===== src/rtl/led_trail_pwm_pkg.sv =====
// Shared constants and helpers for the LED comet-trail PWM renderer.
package led_trail_pwm_pkg;

   localparam int WIDTH_D    = 8;
   localparam int PWM_BITS_D = 4;
   localparam int DECAY_D    = 4;

   function automatic int max_of(input int bits);
      return (1 << bits) - 1;
   endfunction

   function automatic int sat_sub(input int a, input int d);
      return (a > d) ? a - d : 0;
   endfunction

   function automatic int popcount(input logic [31:0] v);
      int n;
      n = 0;
      for (int i = 0; i < 32; i++)
         n += int'(v[i]);
      return n;
   endfunction

   function automatic int hsb(input logic [31:0] v);
      int h;
      h = 0;
      for (int i = 0; i < 32; i++)
         if (v[i]) h = i;
      return h;
   endfunction

endpackage


===== src/rtl/led_trail_pwm_channel.sv =====
// One LED: brightness register with set/decay, PWM compare, registered drive.
module led_pwm_channel
   import led_trail_pwm_pkg::*;
#(
   parameter int PWM_BITS = PWM_BITS_D,
   parameter int DECAY    = DECAY_D
) (
   input  logic                clk,
   input  logic                reset,
   input  logic                step,
   input  logic                set,
   input  logic [PWM_BITS-1:0] pwm_cnt,
   output logic                led
);

   localparam int MAX = max_of(PWM_BITS);

   logic [PWM_BITS-1:0] bright;

   always_ff @(posedge clk or negedge reset) begin
      if (!reset) begin
         bright <= '0;
         led    <= 1'b0;
      end else begin
         if (step)
            bright <= set ? PWM_BITS'(MAX)
                          : PWM_BITS'(sat_sub(int'(bright), DECAY));
         led <= (bright > pwm_cnt);
      end
   end

endmodule


===== src/rtl/led_trail_pwm.sv =====
// Comet-trail renderer for the bouncing one-hot LED pattern.
module led_trail_pwm
   import led_trail_pwm_pkg::*;
#(
   parameter int WIDTH    = WIDTH_D,
   parameter int PWM_BITS = PWM_BITS_D,
   parameter int DECAY    = DECAY_D
) (
   input  logic             clk,
   input  logic             reset,
   input  logic [WIDTH-1:0] pattern,
   input  logic             pat_valid,
   input  logic             clr_err,
   output logic [WIDTH-1:0] led,
   output logic [2:0]       pos,
   output logic             onehot_err
);

   localparam int MAX = max_of(PWM_BITS);

   logic [PWM_BITS-1:0] pwm_cnt;
   logic                bad;

   assign bad = (popcount(32'(pattern)) != 1);

   // Period is MAX cycles so bright==MAX never drops out.
   always_ff @(posedge clk or negedge reset) begin
      if (!reset)
         pwm_cnt <= '0;
      else if (pwm_cnt == PWM_BITS'(MAX - 1))
         pwm_cnt <= '0;
      else
         pwm_cnt <= pwm_cnt + 1'b1;
   end

   always_ff @(posedge clk or negedge reset) begin
      if (!reset) begin
         pos        <= '0;
         onehot_err <= 1'b0;
      end else begin
         if (pat_valid && |pattern)
            pos <= 3'(hsb(32'(pattern)));
         if (pat_valid && bad)
            onehot_err <= 1'b1;
         else if (clr_err)
            onehot_err <= 1'b0;
      end
   end

   for (genvar i = 0; i < WIDTH; i++) begin : g_ch
      led_pwm_channel #(
         .PWM_BITS(PWM_BITS),
         .DECAY   (DECAY)
      ) u_ch (
         .clk    (clk),
         .reset  (reset),
         .step   (pat_valid),
         .set    (pattern[i]),
         .pwm_cnt(pwm_cnt),
         .led    (led[i])
      );
   end

endmodule


===== config.mk =====
export PLATFORM = ihp-sg13g2
export DESIGN_NAME = led_trail_pwm
export DESIGN_NICKNAME = d
export VERILOG_FILES = /design/src/rtl/led_trail_pwm_pkg.sv /design/src/rtl/led_trail_pwm_channel.sv /design/src/rtl/led_trail_pwm.sv
export SDC_FILE = /design/constraint.sdc
export NUM_CORES = 1
export LEC_CHECK = 0
export BUFFER_PORTS_ARGS = -buffer_cell sg13g2_buf_4
export CORE_MARGIN = 30
export CORE_UTILIZATION = 35
export CTS_BUF_LIST = sg13g2_buf_16
export DETAILED_ROUTE_END_ITERATION = 10
export SYNTH_ARGS = -nofsm -noshare
export SYNTH_HDL_FRONTEND = slang
export SYNTH_HIERARCHICAL = 1
export SYNTH_SLANG_ARGS = --single-unit

===== constraint.sdc =====
create_clock -name clk -period 2.5 [get_ports clk]
set_input_delay 0.375 -clock clk [delete_from_list [all_inputs] [get_ports clk]]
set_output_delay 0.375 -clock clk [all_outputs]
set_load 0.01 [all_outputs]

==> results of run 1 <==
stage by stage:
step           cells  cell area, sq um
4_1_cts          284              4610
3_5_place_dp     275              4200
6_report         284              4610
3_3_place_gp     275              4200
2_1_floorplan    232              3720
5_1_grt          284              4610
per-layer routing:
layer / global-route usage [%] / vias to the layer above
Metal1: - / 951
Metal5: 0 / -
Metal2: 10.3 / 767
Metal4: 0.0341 / 0
Metal3: 5.21 / 19
where the power goes:
| group | internal [mW] | switching, mW |
|---|---|---|
| Sequential | 0.916 | 0.0416 |
| Clock | 0.522 | 0.204 |
| Combinational | 0.0849 | 0.0716 |
| Total | 1.52 | 0.318 |
cell usage in the layout, fill, tap and decap left out, drive strengths merged:
cell / count
mux2: 2
dfrbpq: 40
a22oi: 9
nand4: 24
o21ai: 15
inv: 29
nor3: 1
a21oi: 22
buf: 52
a221oi: 2
xnor2: 2
nand2: 27
nor4: 1
xor2: 2
nor2b: 2
nor2: 15
or4: 2
nand2b: 25
a21o: 2
nand3: 9
and2: 1
kinds of logic after synthesis:
kind of cell | count (synthesis) | synth area share (%)
simple gates | 107 | 27.5
compound gates | 50 | 13.1
flops | 40 | 52.6
buf+inv | 29 | 4.24
xor+xnor | 4 | 1.56
mux | 2 | 0.975
worst max-delay path, cell delays in order:
cell      delay (ns)
buf_4           0.07
buf_1           0.14
xor2_1          0.15
xnor2_1         0.13
mux2_1          0.18
a221oi_1        0.12
state kept, by name (all words and copies together) (netlist names):
| signal | flops |
|---|---|
| g_ch.u_ch/led | 8 |
| pos | 3 |
| onehot_err | 1 |
| pwm_cnt | 4 |
| g_ch.u_ch/bright | 24 |
path summary, 6_finish.rpt:
check                           start  depth (start not counted)                     end  slack, ns
setup / recovery           pattern[3]                          6              onehot_err       1.34
hold / removal                 pos[0]                          2                  pos[0]       0.31
setup reg to reg           pwm_cnt[0]                          4        g_ch[4].u_ch/led       1.54
hold reg to reg                pos[0]                          2                  pos[0]       0.31
max in group asynchronous       reset                          3        g_ch[6].u_ch/led       1.57
min in group asynchronous       reset                          1  g_ch[1].u_ch/bright[2]       0.41
layout make-up:
class	instances	area (sq um)	share of cell area (%)
clock buffers	9	408	8.85
inverters	29	158	3.42
multi-input cells	163	1610	34.8
flip-flops and latches	40	1960	42.5
repair buffers	43	479	10.4
==> run metrics, run 1 <==
Post-Syn Nets 244; max-slew violations 0; CTS tree built; worst slew pin tran 0.241 ns; setup violators final 0; Detail Route Antenna Nets 0; routed wire length 6890 microns; Final Skew 0.00102 ns; crit end category register; RSZ-0062 raised after global routing false; # resized after CTS 0; Synth area leaders dfrbpq_1, nand4_1, a21oi_1; core area 0.0105 sq mm; Syn Std Cell Area 0.00372 sq mm; Hold Buf Count CTS 0; clock slew at reported path FFs 0.02 ns; crit path max fanout 7; # H-tree levels 3; area grow syn2layout 23.8%; GP Congestion 0.478; setup tns final 0 ns; root buffer cell buf_16; Lkg Pwr 394 nW; grt ovf 0; #FFs+latches synth 40; FMAX 862 MHz; I/O Buffers 23; first-pass GRT wire length 11100 microns; vias per inst 6.12; Tmin final 1.16 ns; WP data arrival 1.18 ns; DRC 0; outcome complete, no violations; total power 1.84 mW; max layer used Metal4; Metal3 routed WL 2760 microns; CP Launch Type input pin; routed via count 1737; CTS Buf Count 9; Hold Vio Cnt, Final 0; max-cap violations 0; predominant post-synthesis flop cell dfrbpq_1; # Taps 0; Overall Global Routing Usage 3.73%; leading area contributor after synthesis dfrbpq_1; pre-CTS setup slack 1.18 ns; fraction of layout cells with a size suffix above 1 16.9%; Final Cycle Share 46.4%; Metal2 WL 4050 microns; PD cells 399 mW/mm^2; placed wire-length estimate 5220 microns; later-pin clock latency in the skew report 0.16 ns; wire per inst 24.3 microns; Routed Metal4 length 81 microns; commonest cells in the synthesized netlist dfrbpq_1, inv_1, nand4_1; Hold Worst Slack 0.307 ns; ANT cells 0; DRT Pass-1 Iters 4; peak supply drop 0.00435 V; Syn Area/Cell 16.0 sq um; vias in the first global route 1769; Slew Limit Headroom 90.4%; top-area cell type share of the netlist area 52.6%; number of antenna violations at the first check in global routing 0; CTS Sinks 40; sequential share of the synthesized area 52.6%; distinct cell type count after synthesis 22; Fillers 638; fin worst setup slack 1.34 ns; largest net degree at the start of global routing 9; max-fanout violation count 0; Starting Density 35.5%; DIE AREA 0.0266 sq mm; final net count 298; clk buf depth 2; # rows 27; I/O pin total 24; Setup CP Type input pin to register; Required @ worst endpoint 2.52 ns; cell with the most instances after synthesis dfrbpq_1; Cells after Synth 232; final design utilization 44.0%; Iteration-0 DRC Markers 100; die height 163 microns; Setup Fix Bufs, Post-CTS 0; worst hold path class register to register; Synthesis Warnings 11; Die Wd 163 microns
(Power assumes the default switching activity.)
==> inputs of run 2 (changes only) <==
--- a/config.mk
+++ b/config.mk
@@ -5,6 +5,7 @@
 export SDC_FILE = /design/constraint.sdc
 export NUM_CORES = 1
 export LEC_CHECK = 0
+export ABC_AREA = 1
 export BUFFER_PORTS_ARGS = -buffer_cell sg13g2_buf_4
 export CORE_MARGIN = 30
 export CORE_UTILIZATION = 35
==> constraint.sdc (replaced) <==
create_clock -name clk -period 1.12 [get_ports clk]
set_input_delay 0.168 -clock clk [delete_from_list [all_inputs] [get_ports clk]]
set_output_delay 0.168 -clock clk [all_outputs]
set_load 0.01 [all_outputs]
==> run 2 against run 1 <==
Against the previous run:
- worst setup slack worse by 1.1 ns
- largest power group unchanged
- count of clock-buffer cells in the layout unchanged
- flip-flop and latch count unchanged
- critical endpoint is now pos[1]
==> run metrics, run 2 <==
crit path max fanout 6 (was 7); Synthesis Warnings 11 (unchanged); CTS Sinks 40 (unchanged); Hold Vio Cnt, Final 0 (unchanged); area grow syn2layout 22.2% (was 23.8%); placed wire-length estimate 5010 microns (was 5220 microns); Final Skew 0.00211 ns (was 0.00102 ns); final net count 333 (was 298); distinct cell type count after synthesis 20 (was 22); design area 0.00465 sq mm (was 0.00461 sq mm); clock slew at reported path FFs 0.02 ns (about the same); max-slew violations 0 (unchanged); outcome complete, no violations (unchanged); wire per inst 20.3 microns (was 24.3 microns); # resized after CTS 0 (unchanged); Cells after Synth 273 (was 232); vias per inst 5.42 (was 6.12); worst slew pin tran 0.245 ns (was 0.241 ns); GP Congestion 0.505 (was 0.478); Slew Limit Headroom 90.2% (was 90.4%); leading area contributor after synthesis dfrbpq_1 (unchanged); root buffer cell buf_16 (unchanged); placed insts 310 (was 275); Detail Route Antenna Nets 0 (unchanged); CTS Buf Count 9 (unchanged); setup violators final 0 (unchanged); Setup CP Type input pin to register (unchanged); # H-tree levels 3 (unchanged); CTS tree built (unchanged); Fillers 666 (was 638); biggest regs g_ch.u_ch/bright: 24 flops, g_ch.u_ch/led: 8 flops, pwm_cnt: 4 flops (unchanged); Setup Fix Bufs, Post-CTS 0 (unchanged); Tmin final 0.861 ns; vias in the first global route 1811 (was 1769); routed wire length 6480 microns (was 6890 microns); predominant post-synthesis flop cell dfrbpq_1 (unchanged); slowest stage cell, crit path o21ai_1 (was mux2_1); Die Wd 164 microns (was 163 microns); Routed Metal4 length 124 microns (was 81 microns); total power 4.22 mW (was 1.84 mW); Required @ worst endpoint 1.16 ns (was 2.52 ns); crit end category register (unchanged); DRC 0 (unchanged); number of antenna violations at the first check in global routing 0 (unchanged); critical-path cell list buf_4 -> inv_4 -> nand2_1 -> nor2b_2 -> inv_1 -> o21ai_1 -> mux2_1 (was buf_4 -> buf_1 -> xor2_1 -> xnor2_1 -> mux2_1 -> a221oi_1); FMAX 1160 MHz; first-pass GRT wire length 10500 microns (was 11100 microns); ANT cells 0 (unchanged); # rows 27 (unchanged); largest net degree at the start of global routing 9 (unchanged); DRT Pass-1 Iters 4 (unchanged); sequential share of the synthesized area 51.6% (was 52.6%); max-fanout violation count 0 (unchanged); Post-Syn Nets 285 (was 244); Iteration-0 DRC Markers 52 (was 100); Area after DPL 0.00424 sq mm (was 0.00420 sq mm); CP Launch Type input pin (unchanged); commonest cells in the synthesized netlist nand2_1, inv_1, dfrbpq_1 (was dfrbpq_1, inv_1, nand4_1); Syn Area/Cell 13.9 sq um (was 16.0 sq um); die height 164 microns (was 163 microns); Largest Register g_ch.u_ch/bright (unchanged); cell with the most instances after synthesis nand2_1 (was dfrbpq_1); Synth area leaders dfrbpq_1, nand2_1, inv_1 (was dfrbpq_1, nand4_1, a21oi_1); most frequent cells in the layout nand2_1, inv_1, dfrbpq_1 (was dfrbpq_1, inv_1, nand4_1); Hold Buf Count CTS 0 (unchanged); worst hold path class input pin to register (was register to register); routed via count 1729 (was 1737); I/O Buffers 23 (unchanged); R2R Setup Slk 0.29 ns (was 1.54 ns); # Taps 0 (unchanged); PD cells 909 mW/mm^2 (was 399 mW/mm^2); max reg flops 24 (unchanged); Final Cycle Share 76.9%; Overall Global Routing Usage 3.48% (was 3.73%); DIE AREA 0.0270 sq mm (was 0.0266 sq mm); top-area cell type share of the netlist area 51.6% (was 52.6%); Lkg Pwr 397 nW (was 394 nW); clk buf depth 2 (unchanged); max-cap violations 0 (unchanged); RSZ-0062 raised after global routing false (unchanged); grt ovf 0 (unchanged); Starting Density 35.9% (was 35.5%); commonest non-fill, non-tap cell in the layout nand2_1 (was dfrbpq_1); setup tns final 0 ns (unchanged); Metal2 WL 3240 microns (was 4050 microns); crit-path max cell delay 0.21 ns (was 0.18 ns); peak supply drop 0.0149 V (was 0.00435 V); fraction of layout cells with a size suffix above 1 15.7% (was 16.9%); core area 0.0106 sq mm (was 0.0105 sq mm); WP data arrival 0.90 ns (was 1.18 ns); later-pin clock latency in the skew report 0.16 ns (about the same); Metal3 routed WL 3120 microns (was 2760 microns); fin cells 319 (was 284); I/O pin total 24 (unchanged); #FFs+latches synth 40 (unchanged); Syn Std Cell Area 0.00380 sq mm (was 0.00372 sq mm)
==> run 2: final cells by class <==
type	instances	area, sq um	share of cell area (%)
multi-input cells	184	1570	33.7
inverters	49	276	5.94
clock buffers	9	408	8.79
flip-flops and latches	40	1960	42.2
repair buffers	37	437	9.41
==> run 2: path summary, 6_finish.rpt <==
check / cells past startpoint / from / endpoint
max: 7 / pattern[5] / pos[1]
min: 3 / pattern[4] / g_ch[4].u_ch/bright[0]
max reg2reg: 5 / pwm_cnt[1] / pwm_cnt[3]
min reg2reg: 2 / g_ch[1].u_ch/bright[0] / g_ch[1].u_ch/bright[0]
max in group asynchronous: 2 / reset / g_ch[0].u_ch/led
min in group asynchronous: 1 / reset / pos[1]
==> run 2: per-stage QoR <==
step	util, %	hold slack [ns]	setup slack, ns
6_report	43.9	0.198	0.259
5_1_grt	43.9	0.205	0.188
4_1_cts	43.9	0.185	0.271
3_5_place_dp	40.1	0.285	0.0897
3_3_place_gp	40.1	0.281	0.120
2_1_floorplan	-	0.265	0.260
==> run 2: worst max-delay path, delay by kind of cell <==
kind / cells / cell delay, ns
buffers and inverters: 3 / 0.15
multiplexers: 1 / 0.21
AO/OA/AOI/OAI: 1 / 0.21
AND/OR/NAND/NOR: 2 / 0.16
==> run 2: cell families after synthesis <==
group	after synthesis	synth area share [%]
AND/OR/NAND/NOR	139	29.3
flip-flops	40	51.6
buffers and inverters	49	7.26
multiplexers	1	0.477
XOR/XNOR	1	0.382
AO/OA/AOI/OAI	43	11.0
==> run 2: power breakdown <==
part           internal [mW]  switching, mW  total (mW)
sequential              2.11         0.0896        2.20
combinational          0.210          0.198       0.408
clock                   1.16          0.454        1.62
==> run 2: layer usage <==
layer   GRT usage (%)  up-vias  share of wire (%)
Metal5              0        -                  0
Metal4              0        0                1.9
Metal3           6.14       24                 48
Metal2           7.96      742                 50
Metal1              -      963                  -
==> inputs of run 3 (changes only) <==
==> constraint.sdc (replaced) <==
create_clock -name clk -period 0.8 [get_ports clk]
set_input_delay 0.12 -clock clk [delete_from_list [all_inputs] [get_ports clk]]
set_output_delay 0.12 -clock clk [all_outputs]
set_load 0.01 [all_outputs]
==> run 3 against run 2 <==
Against the previous run:
- non-clock buffer count up 22
- combinational power up 50%
- clock skew up 0.0053 ns
- cell count up 6.9%
- sequential share of layout area down 2.5 points
- die area unchanged
- first-iteration DRC count up 19%
- final area up 6.4%
- largest cell class unchanged
==> run metrics, run 3 (same netlist as run 2, synthesis figures left out) <==
CP top delay family simple AND/OR/NAND/NOR gates (was compound AO/OA/AOI/OAI gates); final net count 355 (was 333); Iteration-0 DRC Markers 62 (was 52); total power 5.94 mW (was 4.22 mW); I/O Buffers 23 (unchanged); Metal3 routed WL 2940 microns (was 3120 microns); vias in the first global route 1785 (was 1811); grt ovf 0 (unchanged); core area 0.0106 sq mm (unchanged); R2R Setup Slk 0.08 ns (was 0.29 ns); worst reg2reg endpoint g_ch[3].u_ch/led (was pwm_cnt[3]); peak supply drop 0.0243 V (was 0.0149 V); Lkg Pwr 388 nW (was 397 nW); commonest non-fill, non-tap cell in the layout nand2_1 (unchanged); fraction of layout cells with a size suffix above 1 18.2% (was 15.7%); setup tns final 0 ns (unchanged); later-pin clock latency in the skew report 0.16 ns (about the same); max reg flops 24 (unchanged); DIE AREA 0.0270 sq mm (unchanged); # rows 27 (unchanged); max-cap violations 0 (unchanged); Final Cycle Share 96.9%; routed wire length 6590 microns (was 6480 microns); number of antenna violations at the first check in global routing 0 (unchanged); clk buf depth 2 (unchanged); Slew Limit Headroom 91.9% (was 90.2%); Setup CP Type input pin to register (unchanged); slowest stage cell, crit path nand3_1 (was o21ai_1); DRT Pass-1 Iters 4 (unchanged); CP Buf/Inv Count 1 (was 3); Worst Hold Launch pattern[5] (was pattern[4]); crit end category register (unchanged); max-slew violations 0 (unchanged); CP Launch Type input pin (unchanged); FMAX 1290 MHz; vias per inst 5.11 (was 5.42); worst hold path class input pin to register (unchanged); crit-path max cell delay 0.13 ns (was 0.21 ns); CTS tree built (unchanged); wire per inst 19.3 microns (was 20.3 microns); Overall Global Routing Usage 3.45% (was 3.48%); Tmin final 0.775 ns; placed wire-length estimate 5140 microns (was 5010 microns); Top cell by count, worst path nand2_1; RSZ-0062 raised after global routing true (was false); Fillers 632 (was 666); r2r worst-path depth 6 (was 5); Die Wd 164 microns (unchanged); die height 164 microns (unchanged); clock slew at reported path FFs 0.02 ns (about the same); Detail Route Antenna Nets 0 (unchanged); GP Congestion 0.515 (was 0.505); largest net degree at the start of global routing 9 (unchanged); most frequent cells in the layout nand2_1, inv_1, dfrbpq_1 (unchanged); PD cells 1200 mW/mm^2 (was 909 mW/mm^2); max-fanout violation count 0 (unchanged); routed via count 1743 (was 1729); Hold Vio Cnt, Final 0 (unchanged); Worst Hold End g_ch[5].u_ch/bright[0] (was g_ch[4].u_ch/bright[0]); first-pass GRT wire length 10400 microns (was 10500 microns); final design utilization 46.7% (was 43.9%); CTS Sinks 40 (unchanged); Metal2 WL 3610 microns (was 3240 microns); ANT cells 0 (unchanged); Required @ worst endpoint 0.84 ns (was 1.16 ns); # Taps 0 (unchanged); hold depth 3 (unchanged); Hold Buf Count CTS 0 (unchanged); # H-tree levels 3 (unchanged); Largest Register g_ch.u_ch/bright (unchanged); critical-path cell list buf_16 -> nand2_2 -> nand3_1 -> nand2_1 -> nand2_2 -> nand2_2 -> nand3_1 -> nand2_1 -> nand2_1 -> nand2_1 -> nand2_1 -> nand2_1 (was buf_4 -> inv_4 -> nand2_1 -> nor2b_2 -> inv_1 -> o21ai_1 -> mux2_1); DRC 0 (unchanged); biggest regs g_ch.u_ch/bright: 24 flops, g_ch.u_ch/led: 8 flops, pwm_cnt: 4 flops (unchanged); crit path max fanout 4 (was 6); worst slew pin tran 0.203 ns (was 0.245 ns); Final Skew 0.00743 ns (was 0.00211 ns); setup violators final 0 (unchanged); area grow syn2layout 30.0% (was 22.2%); Starting Density 35.9% (unchanged); outcome complete, no violations (unchanged); I/O pin total 24 (unchanged); root buffer cell buf_16 (unchanged); Routed Metal4 length 42 microns (was 124 microns); reg2reg start pwm_cnt[2] (was pwm_cnt[1]); CTS Buf Count 9 (unchanged); WP data arrival 0.82 ns (was 0.90 ns)
run 3: tightest hold or removal path: cells and delay by family:
| kind | cells | cell delay [ns] |
|---|---|---|
| buf+inv | 1 | 0.07 |
| simple gates | 2 | 0.09 |
run 3: per-stage QoR:
step,area (sq um),setup WS (ns),std cells,hold WS (ns)
detailed placement,4460,-0.146,332,0.283
floorplan,3800,-0.0123,273,0.217
global route,4940,-0.0606,341,0.146
global placement,4460,-0.112,332,0.280
finish,4940,0.0249,341,0.151
CTS,4870,0.0311,341,0.141
run 3: layer usage:
layer	GRT usage, %	share of wire [%]
Metal3	5.76	45
Metal5	0	0
Metal4	0	0.64
Metal2	8.31	55
run 3: area by class of cell:
class | count | area, sq um | share of cell area, %
sequential | 40 | 1960 | 39.7
timing repair buffer | 59 | 724 | 14.6
clock buffer | 9 | 408 | 8.26
inverter | 49 | 283 | 5.73
multi-input combinational | 184 | 1570 | 31.7
run 3: report_power, final:
| group | total [mW] | switching, mW | internal, mW |
|---|---|---|---|
| combinational | 0.613 | 0.285 | 0.328 |
| clock | 2.25 | 0.624 | 1.63 |
| sequential | 3.07 | 0.123 | 2.95 |
| total | 5.94 | 1.03 | 4.91 |
run 3: what timing repair did:
action / 4_1_cts / 5_1_grt
setup buffers: 0 / 0
resized for setup: 0 / 7
setup endpoints to repair: 0 / 3
run 3: worst max path at each step:
stage / from / endpoint / slack (ns) / depth (start not counted)
6_report: pattern[1] / onehot_err / 0.02 / 12
5_1_grt: pattern[1] / onehot_err / -0.06 / 12
4_1_cts: pattern[0] / onehot_err / 0.03 / 11
3_5_place_dp: pattern[0] / onehot_err / -0.15 / 11
3_3_place_gp: pattern[0] / onehot_err / -0.11 / 11
2_1_floorplan: pattern[4] / pos[1] / -0.01 / 6
